===== src/rtl/pkg_system_mdr.sv =====
// Shared types for the multiply/divide (MDR) unit: operand/result widths and multiplier states.
package pkg_system_mdr;

   localparam int unsigned DATA_WIDTH = 8;

   typedef logic [DATA_WIDTH-1:0]   data_in_t;
   typedef logic [2*DATA_WIDTH-1:0] data_out_t;

   typedef enum logic [1:0] {
      IDLE,
      RUN,
      FIX,
      DONE
   } mult_state_t;

endpackage


===== src/rtl/mdr_cond_negate.sv =====
// Conditional two's-complement negation of a W-bit value; used for operand magnitudes
// and for re-applying the sign to the final product.
module mdr_cond_negate #(
   parameter int unsigned W = 8
) (
   input  logic         neg,
   input  logic [W-1:0] din,
   output logic [W-1:0] dout
);

   always_comb begin
      dout = din;
      if (neg) begin
         dout = ~din + W'(1);
      end
   end

endmodule


===== src/rtl/mult_shift_add_seq.sv =====
// Sequential shift-and-add multiplier: one multiplier bit per clock, sign/magnitude for
// signed operands, double-width registered product with a one-cycle done pulse.
module mult_shift_add_seq
   import pkg_system_mdr::*;
#(
   parameter int unsigned DW = DATA_WIDTH,
   parameter int unsigned CW = $clog2(DW)
) (
   input  logic          clk,
   input  logic          rst,
   input  logic          i_start,
   input  logic          i_signed,
   input  logic [DW-1:0] i_multiplicand,
   input  logic [DW-1:0] i_multiplier,
   output logic [2*DW-1:0] o_product,
   output logic          o_busy,
   output logic          o_done
);

   mult_state_t state_q, state_d;

   logic [DW-1:0]   acc_q, acc_d;
   logic [DW-1:0]   mplier_q, mplier_d;
   logic [DW-1:0]   mcand_q, mcand_d;
   logic [CW-1:0]   count_q, count_d;
   logic            sign_q, sign_d;
   logic [2*DW-1:0] product_q, product_d;

   logic [DW-1:0]   mcand_mag;
   logic [DW-1:0]   mplier_mag;
   logic [2*DW-1:0] product_fix;
   logic [DW-1:0]   addend;
   logic [DW:0]     sum;

   // Magnitude of the most negative value fits unsigned in DW bits, so no extra bit is needed.
   mdr_cond_negate #(
      .W(DW)
   ) u_neg_mcand (
      .neg (i_signed & i_multiplicand[DW-1]),
      .din (i_multiplicand),
      .dout(mcand_mag)
   );

   mdr_cond_negate #(
      .W(DW)
   ) u_neg_mplier (
      .neg (i_signed & i_multiplier[DW-1]),
      .din (i_multiplier),
      .dout(mplier_mag)
   );

   mdr_cond_negate #(
      .W(2*DW)
   ) u_neg_product (
      .neg (sign_q),
      .din ({acc_q, mplier_q}),
      .dout(product_fix)
   );

   always_comb begin
      addend = mplier_q[0] ? mcand_q : '0;
      sum    = {1'b0, acc_q} + {1'b0, addend};
   end

   always_comb begin
      state_d   = state_q;
      acc_d     = acc_q;
      mplier_d  = mplier_q;
      mcand_d   = mcand_q;
      count_d   = count_q;
      sign_d    = sign_q;
      product_d = product_q;

      unique case (state_q)
         IDLE: begin
            if (i_start) begin
               state_d  = RUN;
               acc_d    = '0;
               count_d  = '0;
               mcand_d  = mcand_mag;
               mplier_d = mplier_mag;
               sign_d   = i_signed & (i_multiplicand[DW-1] ^ i_multiplier[DW-1]);
            end
         end
         RUN: begin
            // {carry, acc, mplier} shifted right by one; product bits fill mplier from the top.
            acc_d    = sum[DW:1];
            mplier_d = {sum[0], mplier_q[DW-1:1]};
            count_d  = count_q + CW'(1);
            if (count_q == CW'(DW - 1)) begin
               state_d = FIX;
            end
         end
         FIX: begin
            product_d = product_fix;
            state_d   = DONE;
         end
         DONE: begin
            state_d = IDLE;
         end
         default: begin
            state_d = IDLE;
         end
      endcase
   end

   always_ff @(posedge clk) begin
      if (rst) begin
         state_q   <= IDLE;
         acc_q     <= '0;
         mplier_q  <= '0;
         mcand_q   <= '0;
         count_q   <= '0;
         sign_q    <= 1'b0;
         product_q <= '0;
      end else begin
         state_q   <= state_d;
         acc_q     <= acc_d;
         mplier_q  <= mplier_d;
         mcand_q   <= mcand_d;
         count_q   <= count_d;
         sign_q    <= sign_d;
         product_q <= product_d;
      end
   end

   assign o_product = product_q;
   assign o_busy    = (state_q == RUN) || (state_q == FIX);
   assign o_done    = (state_q == DONE);

endmodule


===== config.mk =====
export PLATFORM = asap7
export DESIGN_NAME = mult_shift_add_seq
export DESIGN_NICKNAME = d
export VERILOG_FILES = /design/src/rtl/pkg_system_mdr.sv /design/src/rtl/mdr_cond_negate.sv /design/src/rtl/mult_shift_add_seq.sv
export SDC_FILE = /design/constraint.sdc
export NUM_CORES = 1
export LEC_CHECK = 0
export BUFFER_PORTS_ARGS = -buffer_cell BUFx2_ASAP7_75t_R
export CAP_MARGIN = 25
export CORE_ASPECT_RATIO = 1.4
export CORE_UTILIZATION = 60
export CORNER = WC
export CTS_CLUSTER_DIAMETER = 40
export DETAILED_ROUTE_END_ITERATION = 10
export GPL_TIMING_DRIVEN = 0
export PLACE_DENSITY = 0.83
export SETUP_SLACK_MARGIN = 10.0
export SLEW_MARGIN = 30
export SYNTH_ARGS = -nofsm -noshare
export SYNTH_HDL_FRONTEND = slang
export SYNTH_SLANG_ARGS = --single-unit

===== constraint.sdc =====
# times in ps, capacitances in fF
create_clock -name clk -period 1340 [get_ports clk]
set_clock_uncertainty 10 [all_clocks]
set_input_delay 402 -clock clk [delete_from_list [all_inputs] [get_ports clk]]
set_output_delay 402 -clock clk [all_outputs]
set_load 0.5 [all_outputs]

Yosys cells after proc, flatten, opt, wreduce, memory -nomap -nowiden
Cells that the tools add are included.

operators by class
  $add $sub $neg = 5
  $mul = 0
  div/mod/pow operators = 0
  $lt $le $gt $ge = 0
  eq/ne operators = 6
  shift-type cells = 0
  multiplexer cells = 13
  bitwise operators = 7
  reduce and logical (&&, ||, !) cells = 6

operator list
  operator                                                                number
  8-bit two-way mux                                                       5
  8-bit case mux with 2 select lines                                      2
  16-bit by 1-bit adder with 16-bit output (second input constant)        1
  8-bit by 1-bit adder with 8-bit output (second input constant)          2
  16-bit two-way mux                                                      1
  16-bit inverter                                                         1
  8-bit inverter                                                          2
  8-bit by 8-bit adder with 9-bit output                                  1
  2-bit case mux with 4 select lines                                      1
  3-bit case mux with 2 select lines                                      1
  2-bit AND reduction                                                     3
  2-bit equality test (second input constant)                             2
  2-bit two-way mux                                                       2
  2-bit != test (second input constant)                                   2
  3-bit by 1-bit adder with 3-bit output (second input constant)          1
  1-bit AND                                                               3
  3-bit equality test (second input constant)                             1
  3-bit two-way mux                                                       1
  2-bit by 1-bit equality test with 1-bit output (second input constant)  1
  2-bit zero test                                                         1
  2-bit nonzero test                                                      1
  1-bit logical OR                                                        1
  1-bit bitwise XOR                                                       1

word-level totals
  register bits after elaboration = 46
  bits in latches = 0
  bits in writable memories = 0
  bits in read-only memories = 0
  input port bits = 20
  output and inout port bits = 18
  memories = 0

Depth between registers and ports, before layout
Gate-level depths: netlist (run 1).

  depth after elaboration = 5
  depth in mapped cells = 8
  gate-level depth less buffers = 6

Modules after synthesis
From an unflattened synthesis (run 1), not the netlist that was laid out.

unflattened totals
  cell total of the unflattened synthesis = 404
  area, all modules = 49.251 sq um

modules (own cells, without submodules)
  module                              times used  cells each  area each (sq um)  sequential area each (sq um)
  mult_shift_add_seq                  1           320         39.293             13.414
  mdr_cond_negate at u_neg_product    1           44          5.263              0.000
  mdr_cond_negate at u_neg_mcand ...  2           20          2.347              0.000

Least setup slack after synthesis (run 1)
Ideal clock, no wire load.

  path kind = input port to flip-flop
  from = input port i_multiplicand[2]
  to = register mcand_q[6]
  data arrival time = 674.8 ps
  required time = 1302.4 ps
  setup slack = 627.7 ps
  stages = 7
  buffers on the path = 1
  cells stage by stage = OR3x1 > OR2x2 > OR3x1 > AND3x1 > XOR2x2 > OA211x2 > BUFx2

between the ends
  cells in the longest elaborated chain, start to end = 3

RTL lines
  what                                    RTL line                   RTL
  start, declared                         mult_shift_add_seq.sv:13   input logic [DW-1:0] i_multiplicand,
  8-bit inverter                          mdr_cond_negate.sv:14      dout = ~din + W'(1);
  8-bit by 1-bit adder with 8-bit output  mdr_cond_negate.sv:14
  8-bit two-way mux                       mdr_cond_negate.sv:13      if (neg) begin
  end signal, assigned                    mult_shift_add_seq.sv:120  mcand_q <= mcand_d;
  end, declared                           mult_shift_add_seq.sv:24   logic [DW-1:0] mcand_q, mcand_d;

Every way passes these cells.
A chain may end at the register's enable or synchronous reset.

Worst setup path in the final report (run 1)
  from = register state_q[1]
  to = output port o_busy

between the ends
  cells in the longest elaborated chain, start to end = 2

RTL lines
  what                                                                                          RTL line                   RTL
  start, declared                                                                               mult_shift_add_seq.sv:20   mult_state_t state_q, state_d;
  start signal, assigned                                                                        mult_shift_add_seq.sv:117  state_q <= state_d;
  2-bit by 1-bit equality test with 1-bit output / 2-bit equality test (equally long branches)  mult_shift_add_seq.sv:128  assign o_busy = (state_q == RUN) || (state_q == FIX);
  1-bit logical OR *                                                                            mult_shift_add_seq.sv:128
  end, declared                                                                                 mult_shift_add_seq.sv:16   output logic o_busy,

Mark *: on every way between the ends. The rest lies on a longest branch, timed or not.

==> results.cfg, run 1 <==
[status]
status = completed

[pwr]
seqPwrFrac = 0.518
switching_share = 0.304
p_int_mw = 0.0462
power.share.clock = 0.228
p_leak_nw = 718
p_per_area_nw_per_um2 = 1270
ir_drop_v = 0.000405
power.switching_mw = 0.0205
combPwrFrac = 0.255

[sta]
setup_tns_ps = 0
fmax_mhz = 1120
hold_slack_ps = 93.7
period_minus_slack_ps = 892
drv_slew = 0
finalSetupViolations = 0
maxSlewHeadroom = 0.677
rsz0062_at_grt = no
worstMarginPinSlew_ps = 103
fin_crit_sh = 0.666
finalHoldViolations = 0

[floorplanning]
die_area_um2 = 120
io_pins = 38
initial_core_util = 0.619
rows = 38
fp.dieH_um = 12.5
fp.dieW_um = 9.53
core_um2 = 77.0

[synth]
synth_compound_area_frac = 0.258
yosys.area_share.simple = 0.200
synth_flop_cell = DFFHQNx1
async_reset_ff_frac = 0
syn_nets = 393
synthCells = 373
ys_warn_count = 1
synth_comb_area_leader = compound AO/OA/AOI/OAI gates
yosysSeqAreaShare = 0.281
yosys.area_share.adder = 0.00826
synth_area_per_cell_um2 = 0.128
synth-xor-area-share = 0.140
netlist_area_um2 = 47.7
ys_ff_latch = 46
synth_cell_types = 39

[worst_setup_path]
cp_cell_sequence = BUFx2 > INVx1 > NAND2x1 > BUFx2 > NAND2x1 > BUFx2
critPathKind = reg2out
crit_family = buffers and inverters
end_kind = primary output
critPathMaxFanout = 10
cp.arrival_ps = 480
startpoint_type = flop
cpMostUsedCell = BUFx2
cp_slowest_stage_delay_ps = 88
critPathBufInv = 4
crit_path_top_delay_cell = DFFHQNx1
required_ps = 928

[global_routing]
grt_pass1_vias = 3214
grt_max_degree = 16
overflow = 0
track_usage = 0.0928
grt_pass1_wl_um = 1440

[drt]
wire_per_inst_um = 1.77
vias = 3378
m4_wirelength_um = 57
drc_errors = 0
top_layer_used = M5
via_per_inst = 6.84
dr.pass1.iters = 4
wl_um = 876
dr_wl_m3_um = 485
routedLengthm2_um = 307
ant_nets = 0
first_iter_violations = 88

[layout]
antennaDiodeCount = 0
final_nets = 437
final.fill_count = 388
fin_area_um2 = 53.2
final_cell_mix = 80 x BUFx2, 46 x DFFHQNx1, 30 x AO21x1
syn2layout_area_growth_pct = 11.6
layout_commonest_cell = BUFx2
drive_above_1_share = 0.486

[clock_network]
cts_resized = 0
cts_sinks = 46
cts_buffers = 5
cts_hold_buf = 0
h-tree-depth = 2
cts-root-buf = BUFx2
clk_latency_ps = 90
clk_pin_slew_ps = 75
post_cts.repair.setup_buffers = 0
clk_path_buf_depth = 2
cts_tree = built

[placement]
hpwl_um = 685
gp_congestion = 0.532
placed_area_um2 = 52.6
io_buffer_count = 37

[min_path]
hp-class = reg2reg

[run]
maxCapViolCount = 0
[routing by layer]
layer,track usage,vias up
M4,0.0213,26
M3,0.212,138
M2,0.182,1858
M6,0,0
M1,-,1356
M7,0,-
M5,0.0305,0
[state kept, by name, summed over array words and instances (netlist names)]
name,flops
state_q,2
o_product,16
count_q,3
acc_q,8
sign_q,1
mplier_q,8
mcand_q,8
[synthesized netlist by cell type, types with 2 or more instances]
cell / instances / area [um2]
DFFHQNx1: 46 / 13.4
BUFx2: 38 / 2.77
AO21x1: 30 / 2.62
INVx1: 28 / 1.22
OA211x2: 28 / 3.27
NOR2x1: 21 / 1.84
AND3x1: 20 / 1.75
XNOR2x2: 18 / 2.89
XOR2x2: 17 / 2.73
NAND2x1: 15 / 1.31
OR3x1: 14 / 1.22
AND2x2: 10 / 0.875
AO32x1: 8 / 0.933
OR2x2: 8 / 0.700
OAI21x1: 7 / 0.816
BUFx3: 6 / 0.525
XNOR2x1: 6 / 1.05
AOI211x1: 5 / 0.875
AOI21x1: 5 / 0.583
OA21x2: 5 / 0.510
OA222x2: 5 / 0.875
OAI22x1: 4 / 0.583
BUFx6f: 3 / 0.437
MAJx2: 3 / 0.394
OA22x2: 3 / 0.437
OR4x1: 3 / 0.306
AND3x4: 2 / 0.408
AND5x2: 2 / 0.583
AO21x2: 2 / 0.204
BUFx4f: 2 / 0.233
[kinds of logic (layout without fill, tap and decap cells)]
logic type | Yosys count | after routing
AOI/OAI and AO/OA | 105 | 105
and+or+nand+nor | 99 | 99
buffers and inverters | 79 | 124
DFF | 46 | 46
xor gates and xnor gates | 41 | 41
adders and majority gates | 3 | 3
[final cells by class]
class                   count  area, um2  share of cell area
flip-flops and latches     46       13.4               0.252
multi-input cells         248       28.9               0.543
repair buffers             37       2.70              0.0507
clock inverters             3      0.248             0.00466
clock buffers               5      0.365             0.00685
plain buffers              50       4.07              0.0765
well taps                  76       2.22              0.0417
inverters                  29       1.28              0.0241
[worst min-delay path, stage by stage, from the launching register on]
cell	delay, ps
DFFHQNx1	96
NAND2x1	18
AND3x1	23
[final timing paths]
kind,startpoint,to,slack (ps),depth (start not counted)
max,state_q[1],o_busy,448,6
min,mcand_q[7],mcand_q[7],94,2
max reg2reg,mplier_q[1],o_product[12],853,7
min reg2reg,mcand_q[7],mcand_q[7],94,2
[power by group through the flow]
stage               clock, mW  combinational, mW  sequential [mW]
floorplan                   0             0.0144           0.0360
global placement            0             0.0169           0.0362
detailed placement          0             0.0171           0.0362
CTS                    0.0154             0.0171           0.0349
global route           0.0165             0.0179           0.0350
finish                 0.0153             0.0172           0.0349
[stage by stage]
stage          worst slack (ps)  power, mW  utilization  instances
2_1_floorplan               628     0.0504            -        373
3_5_place_dp                559     0.0533        0.683        486
5_1_grt                     418     0.0694        0.691        494
4_1_cts                     445     0.0674        0.691        494
6_report                    448     0.0674        0.691        494
3_3_place_gp                565     0.0531        0.683        486
Note: power is estimated with default switching activity, not from simulation.
==> run 2: changes to the inputs <==
CORE_UTILIZATION = 54   (was 60)
PLACE_DENSITY = 0.79   (was 0.83)
clock period = 795 ps   (was 1340 ps; I/O delays follow)
==> run 2 against run 1 <==
Net effect:
- largest cell class unchanged
- die area increased by 9.0%
- clock-buffer cell count increased by 3
- sequential share of layout area decreased by 0.19 points
- combinational power increased by 66%
- total power increased by 78%
- core utilization decreased by 6.1 points
- design area increased by 0.77%
- worst hold slack improved by 0.051 ps
==> results.cfg, run 2 (synthesis results as in run 1) <==
[status]
status = completed

[drt]
vias = 3292
wire_per_inst_um = 1.73
wl_um = 860
drc_errors = 0
via_per_inst = 6.61
ant_nets = 0
dr.pass1.iters = 4
first_iter_violations = 47

[sta]
period_minus_slack_ps = 707
drv_slew = 0
hold_slack_ps = 93.8
setup_tns_ps = 0
maxSlewHeadroom = 0.683
worstMarginPinSlew_ps = 102
rsz0062_at_grt = no
setup_ws_ps = 88.0
finalSetupViolations = 0
fin_crit_sh = 0.889
fmax_mhz = 1410
finalHoldViolations = 0

[global_routing]
track_usage = 0.0825
grt_max_degree = 14
overflow = 0
grt_pass1_vias = 3176
grt_pass1_wl_um = 1410

[worst_setup_path]
startpoint_type = flop
required_ps = 547
critPathKind = reg2out
worstReg2RegStart = mplier_q[3]
crit_start = state_q[1]
end_kind = primary output
critPathMaxFanout = 10
cp.arrival_ps = 458

[placement]
place_worst_setup_slack_ps = 182
io_buffer_count = 37
dp_cells = 490
gp_congestion = 0.546
hpwl_um = 681

[floorplanning]
core_um2 = 85.1
fp.dieW_um = 9.94
fp.dieH_um = 13.1
initial_core_util = 0.560
die_area_um2 = 130
io_pins = 38
rows = 40

[layout]
largest_register_ffs = 16
drive_above_1_share = 0.486
final_nets = 437
antennaDiodeCount = 0
utilization = 0.630
layout_commonest_cell = BUFx2
layoutNonFillerInstCount = 498
syn2layout_area_growth_pct = 12.4
final_cell_mix = 76 x BUFx2, 46 x DFFHQNx1, 30 x AO21x1

[clock_network]
clk_latency_ps = 84
cts_tree = built
cts_hold_buf = 0
cts_sinks = 46
clk_path_buf_depth = 2
clk_pin_slew_ps = 38
cts_buffers = 5
h-tree-depth = 2
post_cts.repair.setup_buffers = 0
cts_resized = 0
cts-root-buf = BUFx4

[min_path]
hp-class = reg2reg
holdCritStartpoint = count_q[2]

[run]
maxCapViolCount = 0

[pwr]
ir_drop_v = 0.000845
p_leak_nw = 724
p_per_area_nw_per_um2 = 2240
run 2: changes by cell type in the layout (fill, tap and decap cells not counted), sizes merged:
cell,previous run,this run
INV,32,29
BUF,92,95
run 2: power by group:
group	leakage (nW)	switching, mW	internal, mW
logic	589	0.0129	0.0150
clock network	15.3	0.0171	0.0158
registers	120	0.00254	0.0560
total	724	0.0325	0.0868
run 2: area by class of cell:
| class | count | area, um2 |
|---|---|---|
| Timing Repair Buffer | 37 | 2.70 |
| Multi-Input combinational cell | 248 | 28.9 |
| Sequential cell | 46 | 13.4 |
| Tap cell | 80 | 2.33 |
| Fill cell | 498 | 31.5 |
| Inverter | 29 | 1.28 |
| Buffer | 50 | 4.07 |
| Clock buffer | 8 | 0.904 |
run 2: metal layers:
layer | routed length [um] | GRT usage | part of all wire | vias to the layer above
M7 | 0 | 0 | 0 | -
M6 | 0 | 0 | 0 | 0
M5 | 24 | 0.0263 | 0.028 | 0
M4 | 62 | 0.0184 | 0.072 | 25
M3 | 480 | 0.194 | 0.56 | 135
M2 | 292 | 0.156 | 0.34 | 1776
M1 | - | - | - | 1356
run 2: metrics by stage:
| stage | area, um2 | power [mW] |
|---|---|---|
| after CTS | 53.6 | 0.120 |
| after detailed placement | 52.7 | 0.0894 |
| after global routing | 53.6 | 0.123 |
| final | 53.6 | 0.120 |
| after floorplan | 47.7 | 0.0844 |
| after global placement | 52.7 | 0.0892 |
run 2: worst paths after layout:
kind | end | slack, ps | depth (start not counted)
setup reg to reg | o_product[12] | 321 | 7
hold reg to reg | count_q[2] | 94 | 2
setup / recovery | o_busy | 88 | 6
hold / removal | count_q[2] | 94 | 2
run 2: critical path, cell delays in order (launching register included):
cell and delay (ps):
DFFHQNx1 79, BUFx2 51, INVx1 56, NAND2x1 68
BUFx2 67, NAND2x1 22, BUFx2 32
==> run 3: changes to the inputs <==
MAX_ROUTING_LAYER = M5   (was not set)
==> run 3 against run 2 <==
Net effect:
- worst hold slack barely moved
- maximum frequency is 0.58% lower
- die area is the same
- via count increased by 0.76%
- sequential power about the same
- non-clock buffer count is the same
- critical path depth stayed put
- critical endpoint unchanged
==> results.cfg, run 3 (synthesis results as in run 1) <==
[status]
status = completed

[drt]
vias = 3317
via_per_inst = 6.66
dr.pass1.iters = 4
first_iter_violations = 57
wire_per_inst_um = 1.73
wl_um = 861
drc_errors = 0
ant_nets = 0

[worst_setup_path]
crit_path_top_delay_cell = DFFHQNx1
cpMostUsedCell = BUFx2
crit_start = state_q[1]
cp_slowest_stage_delay_ps = 79
critPathMaxFanout = 10
worstReg2RegStart = mplier_q[1]
cp_cell_sequence = BUFx2 > INVx1 > NAND2x1 > BUFx2 > NAND2x1 > BUFx2
end_kind = primary output
startpoint_type = flop
cp.arrival_ps = 463
required_ps = 547
critPathKind = reg2out

[layout]
syn2layout_area_growth_pct = 12.4
layoutNonFillerInstCount = 498
drive_above_1_share = 0.486
antennaDiodeCount = 0
largest_register_ffs = 16
final_cell_mix = 76 x BUFx2, 46 x DFFHQNx1, 30 x AO21x1
utilization = 0.630
final_nets = 437
fin_area_um2 = 53.6
layout_commonest_cell = BUFx2

[min_path]
hp-class = reg2reg
holdCritStartpoint = count_q[2]

[sta]
hold_slack_ps = 93.8
fmax_mhz = 1410
maxSlewHeadroom = 0.686
finalHoldViolations = 0
setup_tns_ps = 0
rsz0062_at_grt = no
period_minus_slack_ps = 711
worstMarginPinSlew_ps = 100
fin_crit_sh = 0.894
setup_ws_ps = 83.9
finalSetupViolations = 0
drv_slew = 0

[placement]
hpwl_um = 681
io_buffer_count = 37
gp_congestion = 0.571
dp_cells = 490
placed_area_um2 = 52.7
place_worst_setup_slack_ps = 182

[clock_network]
cts_resized = 0
clk_latency_ps = 83
clk_path_buf_depth = 2
cts-root-buf = BUFx4
cts_tree = built
cts_buffers = 5
cts_sinks = 46
clk_pin_slew_ps = 38
h-tree-depth = 2
post_cts.repair.setup_buffers = 0
cts_hold_buf = 0

[global_routing]
grt_max_degree = 14
grt_pass1_wl_um = 1410
grt_util_m2 = 0.160
track_usage = 0.108
busiest_layer = M3
gr-usage-m3 = 0.196
grt_pass1_vias = 3155
grt_util_m4 = 0.0144
overflow = 0

[pwr]
p_leak_nw = 724
power_mw = 0.120
ir_drop_v = 0.000846
p_per_area_nw_per_um2 = 2240

[floorplanning]
die_area_um2 = 130
rows = 40
core_um2 = 85.1
fp.dieW_um = 9.94
fp.dieH_um = 13.1
initial_core_util = 0.560
io_pins = 38

[run]
maxCapViolCount = 0
-- run 3: cell counts in the layout (fill, tap and decap cells not counted) --
No cell type changed its count.
-- run 3: power breakdown --
group	total, mW	switching, mW	internal [mW]
sequential	0.0587	0.00254	0.0560
combinational	0.0285	0.0129	0.0150
clock	0.0329	0.0172	0.0158
-- run 3: per-layer routing --
layer | routed length (um) | vias up | share of wire
M4 | 50 | 21 | 0.058
M3 | 481 | 134 | 0.56
M7 | 0 | - | 0
M6 | 0 | 0 | 0
M2 | 309 | 1806 | 0.36
M5 | 20 | 0 | 0.023
M1 | - | 1356 | -
-- run 3: cell type report --
cell class	count	area [um2]
Buffer	50	4.07
Inverter	29	1.28
Tap cell	80	2.33
Timing Repair Buffer	37	2.70
Multi-Input combinational cell	248	28.9
Sequential cell	46	13.4
Clock buffer	8	0.904
Fill cell	498	31.5
-- run 3: critical path, delay by kind of cell, from the launching register on --
kind / cells / cell delay (ps)
AND/OR/NAND/NOR: 2 / 91
buffers and inverters: 4 / 209
flip-flops: 1 / 79
-- run 3: worst paths after layout --
check                                      to  slack [ps]  cells past startpoint
worst min-delay path               count_q[2]          94                      2
worst min register to register     count_q[2]          94                      2
worst max-delay path                   o_busy          84                      6
worst max register to register  o_product[12]         321                      7
